## config.mk

```make
export PLATFORM = ihp-sg13g2
export DESIGN_NAME = pc_next_unit
export DESIGN_NICKNAME = d
export VERILOG_FILES = /design/src/rtl/pc_next_unit.sv
export SDC_FILE = /design/constraint.sdc
export NUM_CORES = 1
export LEC_CHECK = 0
export BUFFER_PORTS_ARGS = -buffer_cell sg13g2_buf_1
export CORE_UTILIZATION = 55
export CTS_CLUSTER_SIZE = 5
export DETAILED_ROUTE_END_ITERATION = 8
export PLACE_DENSITY_LB_ADDON = 0.2
export SLEW_MARGIN = 20
export SYNTH_ARGS = -nofsm -noshare
export SYNTH_HDL_FRONTEND = slang
export SYNTH_SLANG_ARGS = --single-unit
```

## constraint.sdc

```tcl
create_clock -name clk -period 3.1 [get_ports clk]
set_input_delay 0.62 -clock clk [delete_from_list [all_inputs] [get_ports clk]]
set_output_delay 0.62 -clock clk [all_outputs]
set_load 0.02 [all_outputs]
```

## src/rtl/pc_next_unit.sv

```systemverilog
// rtl/pc_next_unit.sv - MIPS program counter and next-PC selector with fetch handshake.
// Optional macro DELAY_SLOT_EN enables branch-delay-slot semantics.
module pc_next_unit #(
  parameter logic [31:0] RESET_VECTOR = 32'h0000_0000,
  parameter logic [31:0] EXC_VECTOR   = 32'h0000_0080
) (
  input  logic        clk,
  input  logic        reset,
  input  logic        stall,
  input  logic        halt,
  input  logic        jump,
  input  logic [27:0] jump_target,
  input  logic        branch_taken,
  input  logic [31:0] branch_offset,
  input  logic        jr,
  input  logic [31:0] jr_target,
  input  logic        imem_ready,
  output logic [31:0] pc,
  output logic        pc_valid,
  output logic [31:0] pc_plus4,
  output logic [31:0] link_addr,
  output logic        misalign_exc
);

  typedef enum logic [1:0] {
    S_IDLE   = 2'd0,
    S_FETCH  = 2'd1,
    S_HALTED = 2'd2
  } state_t;

  state_t      state;
  logic        accept;
  logic        redirect;
  logic        jr_misaligned;
  logic [31:0] jump_addr;
  logic [31:0] branch_addr;
  logic [31:0] redirect_target;

  assign pc_plus4 = pc + 32'd4;

`ifdef DELAY_SLOT_EN
  // The instruction after the slot returns past the slot itself.
  assign link_addr = pc + 32'd8;
  logic        pending_valid;
  logic [31:0] pending_target;
`else
  assign link_addr = pc_plus4;
`endif

  assign accept        = pc_valid & imem_ready & ~stall;
  assign redirect      = jr | jump | branch_taken;
  assign jr_misaligned = jr & (jr_target[1:0] != 2'b00);
  assign jump_addr     = {pc_plus4[31:28], jump_target};
  assign branch_addr   = pc_plus4 + {branch_offset[29:0], 2'b00};

  always_comb begin
    redirect_target = pc_plus4;
    if (jr) begin
      redirect_target = jr_misaligned ? EXC_VECTOR : jr_target;
    end else if (jump) begin
      redirect_target = jump_addr;
    end else if (branch_taken) begin
      redirect_target = branch_addr;
    end
  end

  always_ff @(posedge clk) begin
    if (reset) begin
      state        <= S_IDLE;
      pc           <= RESET_VECTOR;
      pc_valid     <= 1'b0;
      misalign_exc <= 1'b0;
`ifdef DELAY_SLOT_EN
      pending_valid  <= 1'b0;
      pending_target <= RESET_VECTOR;
`endif
    end else begin
      misalign_exc <= 1'b0;
      case (state)
        S_IDLE: begin
          state    <= S_FETCH;
          pc_valid <= 1'b1;
        end
        S_FETCH: begin
          if (accept) begin
            if (halt) begin
              // The halting fetch is the last one; pc stays on it.
              state    <= S_HALTED;
              pc_valid <= 1'b0;
`ifdef DELAY_SLOT_EN
              pending_valid <= 1'b0;
`endif
            end else begin
`ifdef DELAY_SLOT_EN
              if (pending_valid) begin
                pc            <= pending_target;
                pending_valid <= 1'b0;
              end else begin
                pc <= pc_plus4;
                if (redirect) begin
                  pending_valid  <= 1'b1;
                  pending_target <= redirect_target;
                  misalign_exc   <= jr_misaligned;
                end
              end
`else
              pc           <= redirect ? redirect_target : pc_plus4;
              misalign_exc <= jr_misaligned;
`endif
            end
          end
        end
        S_HALTED: begin
          pc_valid <= 1'b0;
        end
        default: begin
          state    <= S_IDLE;
          pc_valid <= 1'b0;
        end
      endcase
    end
  end

endmodule
```

Word level (Yosys, flattened, before mapping)
Cells that the tools add are included.

$add $sub $neg: 2. Equal/unequal tests: 4. Muxes and demuxes: 11. Bitwise logic cells: 10. Reductions and logical operators: 6.

Operators by type and width (count): 32-bit 2-to-1 mux (5); 32-bit by 3-bit adder with 32-bit output (second input constant) (1); 32-bit adder (1); 2-bit case mux with 3 select lines (1); 3-bit AND reduction (2); 1-bit NOT (5); 2-bit 2-to-1 mux (2); 2-bit inequality test (second input constant) (2); 4-bit OR reduction (1); 1-bit bitwise AND (3); 2-bit by 1-bit equality test with 1-bit output (second input constant) (1); 2-bit equality test (second input constant) (1); 2-bit logical NOT (1); 1-bit 2-to-1 mux (2); 1-bit OR (2); 1-bit case mux with 2 select lines (1); 2-bit AND reduction (1); 2-bit nonzero test (1).

Flip-flop bits (word level): 36. Input port bits: 100. Output and inout bits: 98. Logic and storage cells: 37.

Logic depth before layout (Yosys ltp)
Gate-level depths: netlist of run 1.

Depth in word-level cells: 6. Gate-level depth with buffers: 19. Gate-level depth less buffers: 15.

Worst setup path after synthesis of run 1
Ideal clock, no wire load.

Kind: register to output. From: register pc[13]. To: output pc_plus4[30]. Arrival: 2080 ps. Required time: 2480 ps. Path slack: 400 ps. Cell stages (with the launch flop): 12. Buffers on the path: 4. Cell sequence: dfrbpq_1 buf_16 nand4_1 or4_1 buf_4 nor3_2 nand3_1 buf_4 nor3_2 nand3_1 xnor2_1 buf_1.

Word-level cells in the longest chain between the ends: 1.

Ends and longest elaborated chain: start: declaration (line 18) `output logic [31:0] pc,`; start signal: assignment (line 107) `pc <= redirect ? redirect_target : pc_plus4;`; 32-bit by 3-bit adder with 32-bit output (line 39) `assign pc_plus4 = pc + 32'd4;`; end: declaration (line 20) `output logic [31:0] pc_plus4,`.

Every way passes these cells.

Worst setup path in the final report of run 1
From: register pc[7]. To: output link_addr[31].

Word-level cells in the longest chain between the ends: 1.

Ends and longest elaborated chain: 32-bit by 3-bit adder with 32-bit output (line 39); end: declaration (line 21) `output logic [31:0] link_addr,`.

Every way passes these cells.

==> impl_metrics.json, run 1 <==
{
  "share_comb_of_total_power": 0.219,
  "wl_metal2_um": 13000,
  "yosysUniqueCellTypes": 41,
  "antennaDiodeCount": 0,
  "std_cell_rows": 35,
  "worstSetupEndpointType": "primary output",
  "grt_setup_unrepaired": "yes",
  "drc": 0,
  "vias": 6320,
  "yosys.cell_count.top_type": "sg13g2_nor2_1",
  "portBuffers": 195,
  "power.ir.vdd_worst_mv": 1.98,
  "critPathArrivalTime_ns": 2.34,
  "buffer_levels_on_the_longest_clock_path": 2,
  "clk_tree_root_cell": "sg13g2_buf_4",
  "maxClockFrequency_mhz": 337,
  "drv_fanout": 0,
  "detailed_place_hpwl_um": 20600,
  "post_route_clock_period_utilization": 0.956,
  "reg2reg_depth": 14,
  "maxSlewViolCount": 0,
  "synth_area_sq_um": 9990,
  "switch_share": 0.252,
  "max_slew.worst_pin.slew_ns": 0.654,
  "avgSynthCellArea_sq_um": 11.8,
  "slowest_stage": "sg13g2_or4_1",
  "drtIter0Drc": 333,
  "die_y_um": 170,
  "globalRouteTotalUtil": 0.115,
  "critPathLaunch": "pc[7]",
  "route.antenna.remaining_nets": 0,
  "static-leakage-power_nw": 439,
  "synth_area_leader_cell": "sg13g2_dfrbpq_1",
  "ys_ff_latch": 36,
  "hold_violations": 0,
  "finish.net_count": 1154,
  "core_region_area_sq_um": 17800,
  "timing.final.crit_period_ns": 2.96,
  "initial_util": 0.562,
  "detail_route.wirelength_um": 25000,
  "die_area_sq_um": 28800,
  "timing.max_slew.rel_slack": 0.739,
  "powerDensity_nw_per_um2": 100,
  "dieWidth_um": 170,
  "synthCells": 848,
  "post_route_cells_drive_above_1_share": 0.0350,
  "critical_path.max_stage_delay_ns": 0.36,
  "utilization": 0.631,
  "globalRoute.totalOverflow": 0,
  "yosys.area.top_type_share": 0.177,
  "numCtsBuffers": 9,
  "intPower_mw": 0.840,
  "metal3_length_um": 11100,
  "outcome": "finished clean",
  "holdBufCountCts": 0,
  "synth_ff_type": "sg13g2_dfrbpq_1",
  "grt_antenna_before_repair": 0,
  "min-delay-path-class": "reg2reg",
  "power.clock.fraction": 0.211,
  "cp_data_required_time_ns": 2.48,
  "power.net_switching_mw": 0.283,
  "drv.max_cap_violation_count": 0,
  "worstSetupEndpoint": "link_addr[31]",
  "ctsHtreeMaxLevel": 3,
  "clock_sinks": 36,
  "cp_max_fo": 5,
  "grt_max_degree": 9,
  "via_density": 5.98,
  "synth-warning-count": 1,
  "design.portCount": 198,
  "r2r_slack_ns": 0.19,
  "wire_length_of_the_first_global_routing_pass_um": 39000,
  "timing_worst_setup_path_type": "reg2out",
  "gpl.final_weighted_congestion": 0.586,
  "finalHoldWorstSlack_ns": 0.316,
  "pre_antenna_drt_iters": 5,
  "pwr-share-seq": 0.570,
  "setup_viol_count_final": 0,
  "worstReg2RegStart": "pc[7]",
  "cp_cell_sequence": "nand4_1 -> or4_1 -> nor3_2 -> nand3_1 -> buf_4 -> nor3_2 -> buf_1 -> nand4_1 -> xnor2_1 -> buf_1",
  "worst_r2r_endpoint": "pc[29]",
  "worstSkewPairLatency_ns": 0.23,
  "ys_top_cells_by_area": "sg13g2_dfrbpq_1 18%, sg13g2_xnor2_1 8.3%, sg13g2_nor2_1 6.4%, sg13g2_o21ai_1 6.4%, sg13g2_a21oi_1 5.8%",
  "synth.yosys.seq_area_share": 0.177,
  "cts_tree": "done",
  "setup_crit_start_kind": "flop",
  "netlist_top_cells_count": "88 x sg13g2_nor2_1, 79 x sg13g2_buf_1, 70 x sg13g2_nand2_1, 70 x sg13g2_o21ai_1, 64 x sg13g2_a21oi_1",
  "flow.area_growth_from_synthesis_pct": 12.4,
  "well_tap_count": 0,
  "clk_pin_slew_worst_paths_ns": 0.05,
  "drt-wirelength-per-cell_um": 23.7,
  "hold_path_startpoint": "state[1]",
  "via_count_of_the_first_global_routing_pass": 6029,
  "metal4WireLength_um": 864,
  "fin_skew_ns": 0.00979
}
[area by class of cell]
class	instances	area, sq um
multi-input combinational	654	6780
fill	1079	6560
timing repair buffer	280	2060
sequential	36	1760
tie	36	261
inverter	37	207
clock buffer	9	131
clock inverter	4	21.8
[cells by family (layout without fill, tap and decap cells)]
family,Yosys count,count (layout),share of synthesized area
xor gates and xnor gates,78,78,0.113
muxes,16,16,0.0292
buffers and inverters,157,330,0.144
DFF,36,36,0.177
and+or+nand+nor,352,352,0.319
AOI/OAI and AO/OA,208,208,0.217
other,1,36,0.000727
[worst min-delay path by stage]
| stage | end | slack (ns) | cells past startpoint |
|---|---|---|---|
| finish | state[0] | 0.32 | 1 |
| floorplan | state[0] | 0.27 | 1 |
| global route | state[0] | 0.35 | 1 |
| global placement | state[0] | 0.30 | 1 |
| CTS | state[0] | 0.31 | 1 |
| detailed placement | state[0] | 0.30 | 1 |
[registers in the layout (all words and copies together) (netlist names)]
register and count:
misalign_exc 1, pc 32, pc_valid 1, state 2
[layer usage]
metal   part of all wire  track usage  up-vias
Metal5            0.0014            0        -
Metal4             0.035            0        2
Metal3              0.44        0.183      179
Metal2              0.52        0.290     2824
Metal1                 -            -     3315
[stage by stage]
stage                     power [mW]  std cells  setup WS, ns  instance area (sq um)  TNS, ns
after global placement         0.888       1037        0.0704                  11000        0
after CTS                       1.12       1050        0.0599                  11200        0
after detailed placement       0.891       1037        0.0320                  11000        0
final                           1.12       1056         0.136                  11200        0
after floorplan                0.821        883         0.400                  10200        0
after global routing            1.18       1056       -0.0335                  11200  -0.0512
[timing repair]
| action | 4_1_cts | 5_1_grt |
|---|---|---|
| setup endpoints to repair | 0 | 11 |
| resized for setup | 0 | 0 |
| setup buffers | 0 | 6 |
[power by group through the flow]
stage,Clock [mW],Sequential [mW],Combinational (mW)
3_5_place_dp,0,0.649,0.242
5_1_grt,0.266,0.641,0.273
3_3_place_gp,0,0.649,0.239
6_report,0.237,0.641,0.246
4_1_cts,0.241,0.641,0.243
2_1_floorplan,0,0.651,0.170
[cells in the final DEF, fill, tap and decap left out, types with 30 or more instances in the layout]
master,instances
sg13g2_a21oi_1,64
sg13g2_a221oi_1,31
sg13g2_buf_1,275
sg13g2_dfrbpq_1,36
sg13g2_inv_1,38
sg13g2_nand2_1,70
sg13g2_nand3_1,30
sg13g2_nor2_1,88
sg13g2_nor3_1,36
sg13g2_o21ai_1,70
sg13g2_tiehi,36
sg13g2_xnor2_1,57
[critical path, delay by kind of cell, from the launching register on]
kind	cells	cell delay, ns
flops	1	0.24
xor+xnor	1	0.18
buf+inv	3	0.43
simple gates	6	1.27
Power figures use the tool's default switching activity.
==> run 2: changes to the inputs <==
CORE_UTILIZATION = 50   (was 55)
clock period = 2.5 ns   (was 3.1 ns; I/O delays follow)
==> run 2 against run 1 <==
  * The flow now finishes with violations (setup timing)
  * First-iteration DRC count grew 46%
  * Via count grew 13%
  * Power grew 44%
  * Final cell count grew 19%
  * Utilization grew 4.7 points
  * Non-clock buffer count grew 199
  * Design area grew 19%
  * Critical endpoint is now pc[4]
  * Largest cell class unchanged
  * Highest routed layer is now Metal4
==> impl_metrics.json, run 2 (synthesis gave the netlist of run 1 again) <==
{
  "outcome": "finished with violations",
  "failed_checks": "setup timing",
  "die_y_um": 176,
  "globalRouteTotalUtil": 0.122,
  "dieWidth_um": 176,
  "summed_negative_setup_slack_over_all_endpoints_ns": -1.91,
  "min-delay-path-class": "reg2reg",
  "pre_antenna_drt_iters": 5,
  "maxSlewViolCount": 0,
  "cp_max_fo": 4,
  "drv_fanout": 0,
  "slowest_stage": "sg13g2_o21ai_1",
  "design.portCount": 198,
  "clk_tree_root_cell": "sg13g2_buf_8",
  "placedCellCount": 1156,
  "powerDensity_nw_per_um2": 121,
  "timing.final.ws_setup_ns": -0.211,
  "core_region_area_sq_um": 19700,
  "maxClockFrequency_mhz": 369,
  "critical_path.max_stage_delay_ns": 0.15,
  "grt_max_degree": 9,
  "initial_util": 0.508,
  "power.ir.vdd_worst_mv": 3.37,
  "drv.max_cap_violation_count": 0,
  "post_route_clock_period_utilization": 1.08,
  "cts_tree": "done",
  "drt-wirelength-per-cell_um": 22.7,
  "clock_sinks": 36,
  "worstSkewPairLatency_ns": 0.17,
  "metal4WireLength_um": 1500,
  "hold_violations": 0,
  "post_route_cells_drive_above_1_share": 0.105,
  "drc": 0,
  "detail_route.wirelength_um": 28500,
  "via_density": 5.68,
  "portBuffers": 195,
  "timing.critical_path.mode_cell": "sg13g2_buf_1",
  "vias": 7141,
  "max_ffs_per_register": 32,
  "ctsHtreeMaxLevel": 3,
  "timing.max_slew.rel_slack": 0.825,
  "layout.cell_area.non_filler_sq_um": 13300,
  "final_cell_mix": "421 x sg13g2_buf_1, 83 x sg13g2_nor2_1, 70 x sg13g2_o21ai_1",
  "finish.net_count": 1353,
  "top_regs": "pc: 32 flops, state: 2 flops",
  "route.antenna.remaining_nets": 0,
  "max_flop_register": "pc",
  "metal3_length_um": 12600,
  "flow.area_growth_from_synthesis_pct": 33.5,
  "gpl.final_weighted_congestion": 0.590,
  "cp_data_required_time_ns": 2.54,
  "std_cell_rows": 37,
  "critPathArrivalTime_ns": 2.75,
  "clk_pin_slew_worst_paths_ns": 0.03,
  "globalRoute.totalOverflow": 0,
  "timing.final.crit_period_ns": 2.71,
  "well_tap_count": 0,
  "max_slew.worst_pin.slew_ns": 0.440,
  "timing_worst_setup_path_type": "in2reg",
  "setup_crit_start_kind": "primary input",
  "wire_length_of_the_first_global_routing_pass_um": 44300,
  "fin_skew_ns": 0.00407,
  "placed_cell_area_sq_um": 12000,
  "buffer_levels_on_the_longest_clock_path": 2,
  "die_area_sq_um": 31100,
  "setup_viol_count_final": 22,
  "layoutNonFillerInstCount": 1258,
  "worstSetupEndpointType": "flop",
  "detailed_place_hpwl_um": 22300,
  "grt_setup_unrepaired": "yes",
  "most_common_cell_after_layout_fill_and_taps_aside": "sg13g2_buf_1",
  "numCtsBuffers": 9,
  "static-leakage-power_nw": 464,
  "grt_antenna_before_repair": 0,
  "drtIter0Drc": 487,
  "antennaDiodeCount": 0,
  "wl_metal2_um": 14400,
  "via_count_of_the_first_global_routing_pass": 7023
}
run 2: cell type report:
class	count	area, sq um
clock buffer	12	234
clock inverter	4	21.8
fill	1065	6330
inverter	37	209
multi-input combinational	654	6940
sequential	36	1780
tie	36	261
timing repair buffer	479	3890
run 2: where the power goes:
group	internal, mW	total (mW)	switching (mW)
Combinational	0.151	0.361	0.210
Sequential	0.793	0.799	0.00603
Clock	0.283	0.460	0.178
Total	1.23	1.62	0.393
run 2: final timing paths:
check | end | startpoint | cells past startpoint | slack [ns]
setup / recovery | pc[4] | branch_offset[0] | 29 | -0.21
hold / removal | state[0] | state[1] | 1 | 0.31
setup reg to reg | pc[4] | pc[2] | 29 | -0.11
hold reg to reg | state[0] | state[1] | 1 | 0.31
run 2: worst max-delay path: cells and delay by family:
family,cells,cell delay (ns)
buffers and inverters,21,1.52
AOI/OAI and AO/OA,3,0.34
and+or+nand+nor,3,0.22
xor gates and xnor gates,2,0.18
run 2: per-stage QoR:
stage	hold slack (ns)	worst slack [ns]	power (mW)	utilization
detailed placement	0.298	-0.307	1.13	0.608
global route	0.332	-0.323	1.70	0.678
CTS	0.309	-0.0414	1.61	0.659
floorplan	0.269	-0.113	1.02	-
finish	0.312	-0.211	1.62	0.678
global placement	0.293	-0.231	1.12	0.608
run 2: timing repair:
| item | CTS | global route |
|---|---|---|
| gates resized for setup | 35 | 53 |
| setup buffers | 77 | 20 |
| pin swaps | 41 | 49 |
| hold buffers | 0 | 0 |
| endpoints found under the setup margin | 21 | 33 |
run 2: routing by layer:
metal	up-vias	GRT usage	part of all wire
Metal2	3178	0.304	0.51
Metal5	-	0	0
Metal1	3711	-	-
Metal4	0	0.00364	0.053
Metal3	252	0.191	0.44
==> run 3: changes to the inputs <==
--- a/config.mk
+++ b/config.mk
@@ -7,8 +7,9 @@
 export LEC_CHECK = 0
 export BUFFER_PORTS_ARGS = -buffer_cell sg13g2_buf_1
-export CORE_UTILIZATION = 50
+export CORE_UTILIZATION = 41
 export CTS_CLUSTER_SIZE = 5
 export DETAILED_ROUTE_END_ITERATION = 8
 export PLACE_DENSITY_LB_ADDON = 0.2
+export SKIP_LAST_GASP = 1
 export SLEW_MARGIN = 20
 export SYNTH_ARGS = -nofsm -noshare
==> constraint.sdc (replaced) <==
create_clock -name clk -period 2.5 [get_ports clk]
set_input_delay 0.75 -clock clk [delete_from_list [all_inputs] [get_ports clk]]
set_output_delay 0.75 -clock clk [all_outputs]
set_load 0.02 [all_outputs]
==> run 3 against run 2 <==
  * The flow still finishes with violations (setup timing)
  * Design area fell by 0.65%
  * Power barely moved
  * Final cell count fell by 0.56%
  * Critical path depth fell by 9
  * Register-to-register slack got worse by 0.02 ns
  * Hold slack improved by 0.0029 ns
  * First-iteration DRC count fell by 28%
  * Non-clock buffer count fell by 7
  * Maximum frequency fell by 4.8%
  * Worst setup slack got worse by 0.14 ns
  * Critical endpoint is now pc[19]
  * Largest power group unchanged
==> impl_metrics.json, run 3 (synthesis gave the netlist of run 1 again) <==
{
  "setup_crit_start_kind": "primary input",
  "placedCellCount": 1190,
  "static-leakage-power_nw": 691,
  "clk_tree_root_cell": "sg13g2_buf_8",
  "route.antenna.remaining_nets": 0,
  "hold_path_startpoint": "state[1]",
  "grt_setup_unrepaired": "yes",
  "timing_worst_setup_path_type": "in2reg",
  "cp_cell_sequence": "buf_16 -> o21ai_1 -> buf_2 -> buf_2 -> a21oi_2 -> a22oi_1 -> a22oi_1 -> a221oi_1 -> o21ai_1 -> buf_2 -> buf_8 -> a221oi_1 -> nor3_1 -> o21ai_1 -> a221oi_1 -> buf_2 -> xor2_1 -> nand3_1 -> a21oi_1 -> nand3b_1",
  "finish.net_count": 1346,
  "min_path_cells": 1,
  "cp_max_fo": 4,
  "drv.max_cap_violation_count": 0,
  "gpl.final_weighted_congestion": 0.582,
  "portBuffers": 195,
  "detail_route.wirelength_um": 28100,
  "post_route_cells_drive_above_1_share": 0.101,
  "globalRouteTotalUtil": 0.0990,
  "power.net_switching_mw": 0.391,
  "maxSlewViolCount": 0,
  "dieWidth_um": 191,
  "grt_max_degree": 9,
  "numCtsBuffers": 9,
  "buffer_levels_on_the_longest_clock_path": 2,
  "min_to": "state[0]",
  "top_regs": "pc: 32 flops, state: 2 flops",
  "timing.max_slew.rel_slack": 0.876,
  "via_density": 5.50,
  "timing.final.crit_period_ns": 2.85,
  "slowest_stage": "sg13g2_a221oi_1",
  "well_tap_count": 0,
  "antennaDiodeCount": 0,
  "clock_sinks": 36,
  "share_comb_of_total_power": 0.222,
  "die_area_sq_um": 36500,
  "switch_share": 0.242,
  "drt-wirelength-per-cell_um": 22.4,
  "pre_antenna_drt_iters": 4,
  "metal3_length_um": 12900,
  "r2r_slack_ns": -0.13,
  "power.ir.vdd_worst_mv": 3.56,
  "pwr-share-seq": 0.493,
  "ctsHtreeMaxLevel": 3,
  "fin_skew_ns": 0.00627,
  "design.portCount": 198,
  "worstSkewPairLatency_ns": 0.17,
  "critPathArrivalTime_ns": 2.89,
  "worst-path-buf-inv": 6,
  "critical_path.max_stage_delay_ns": 0.17,
  "outcome": "finished with violations",
  "drc": 0,
  "core_region_area_sq_um": 23500,
  "max_slew.worst_pin.slew_ns": 0.310,
  "worstSetupEndpointType": "flop",
  "die_y_um": 191,
  "cp_data_required_time_ns": 2.55,
  "clk_pin_slew_worst_paths_ns": 0.03,
  "layoutNonFillerInstCount": 1251,
  "placed_cell_area_sq_um": 12300,
  "drtIter0Drc": 352,
  "globalRoute.totalOverflow": 0,
  "dp_worst_setup_slack_ns": -0.527,
  "flow.area_growth_from_synthesis_pct": 32.7,
  "most_common_cell_after_layout_fill_and_taps_aside": "sg13g2_buf_1",
  "timing.final.ws_setup_ns": -0.347,
  "worst_r2r_endpoint": "pc[24]",
  "std_cell_rows": 40,
  "worstReg2RegStart": "pc[4]",
  "failed_checks": "setup timing",
  "max_ffs_per_register": 32,
  "timing.critical_path.max_delay_family": "compound AO/OA/AOI/OAI gates",
  "max_flop_register": "pc",
  "wl_metal2_um": 14300,
  "hold_violations": 0,
  "drv_fanout": 0,
  "intPower_mw": 1.23,
  "power.clock.fraction": 0.285,
  "timing.critical_path.mode_cell": "sg13g2_buf_2",
  "cts_tree": "done",
  "final_cell_mix": "408 x sg13g2_buf_1, 84 x sg13g2_nor2_1, 70 x sg13g2_o21ai_1",
  "grt_antenna_before_repair": 0,
  "cp.depth": 20,
  "via_count_of_the_first_global_routing_pass": 6842,
  "reg2reg_depth": 18,
  "vias": 6880,
  "maxClockFrequency_mhz": 351,
  "min-delay-path-class": "reg2reg",
  "total_power_mw": 1.62,
  "metal4WireLength_um": 857,
  "setup_viol_count_final": 29,
  "powerDensity_nw_per_um2": 122,
  "highest-signal-layer": "Metal4",
  "post_route_clock_period_utilization": 1.14,
  "initial_util": 0.425,
  "detailed_place_hpwl_um": 22900,
  "wire_length_of_the_first_global_routing_pass_um": 42400,
  "layout.cell_area.non_filler_sq_um": 13300
}
==> run 3: how the worst max path moves through the flow <==
stage	startpoint	slack [ns]	end
after floorplan	branch_offset[0]	-0.23	pc[31]
after global placement	branch_offset[0]	-0.50	pc[19]
after detailed placement	branch_offset[0]	-0.53	pc[19]
after CTS	branch_offset[1]	-0.31	pc[19]
after global routing	branch_offset[0]	-0.50	pc[19]
final	branch_offset[0]	-0.35	pc[19]
==> run 3: cell type report <==
type | instances | area (sq um)
tie | 36 | 261
clock buffer | 12 | 234
multi-input combinational | 654 | 6900
timing repair buffer | 472 | 3850
fill | 1456 | 10300
clock inverter | 4 | 21.8
inverter | 37 | 212
sequential | 36 | 1770
==> run 3: through the flow <==
stage | setup TNS [ns] | utilization | hold WS (ns)
global route | -9.88 | 0.564 | 0.327
detailed placement | -8.19 | 0.522 | 0.298
CTS | -4.30 | 0.552 | 0.308
global placement | -7.36 | 0.522 | 0.296
floorplan | -1.97 | - | 0.269
finish | -5.45 | 0.564 | 0.315
==> run 3: per-layer routing <==
layer   vias to the layer above  track usage
Metal2                     3056        0.237
Metal3                      124        0.163
Metal1                     3700            -
Metal5                        -            0
Metal4                        0      0.00452
==> run 3: worst reg2reg max path: cells and delay by family (launching register included) <==
kind,cells,stage delay (ns)
AOI/OAI and AO/OA,7,0.83
xor gates and xnor gates,1,0.16
buffers and inverters,4,0.51
DFF,1,0.18
muxes,1,0.20
and+or+nand+nor,5,0.64
==> run 3: timing repair <==
action,4_1_cts,5_1_grt
pin swaps,35,48
cloned,0,0
setup endpoints to repair,30,42
setup buffers,31,18
resized for setup,35,33
hold buffers,0,0
==> run 3: power by group through the flow <==
stage | combinational, mW | sequential [mW] | clock (mW)
final | 0.359 | 0.798 | 0.462
after global routing | 0.397 | 0.799 | 0.493
after CTS | 0.347 | 0.798 | 0.469
after detailed placement | 0.333 | 0.805 | 0
after global placement | 0.330 | 0.805 | 0
after floorplan | 0.215 | 0.808 | 0
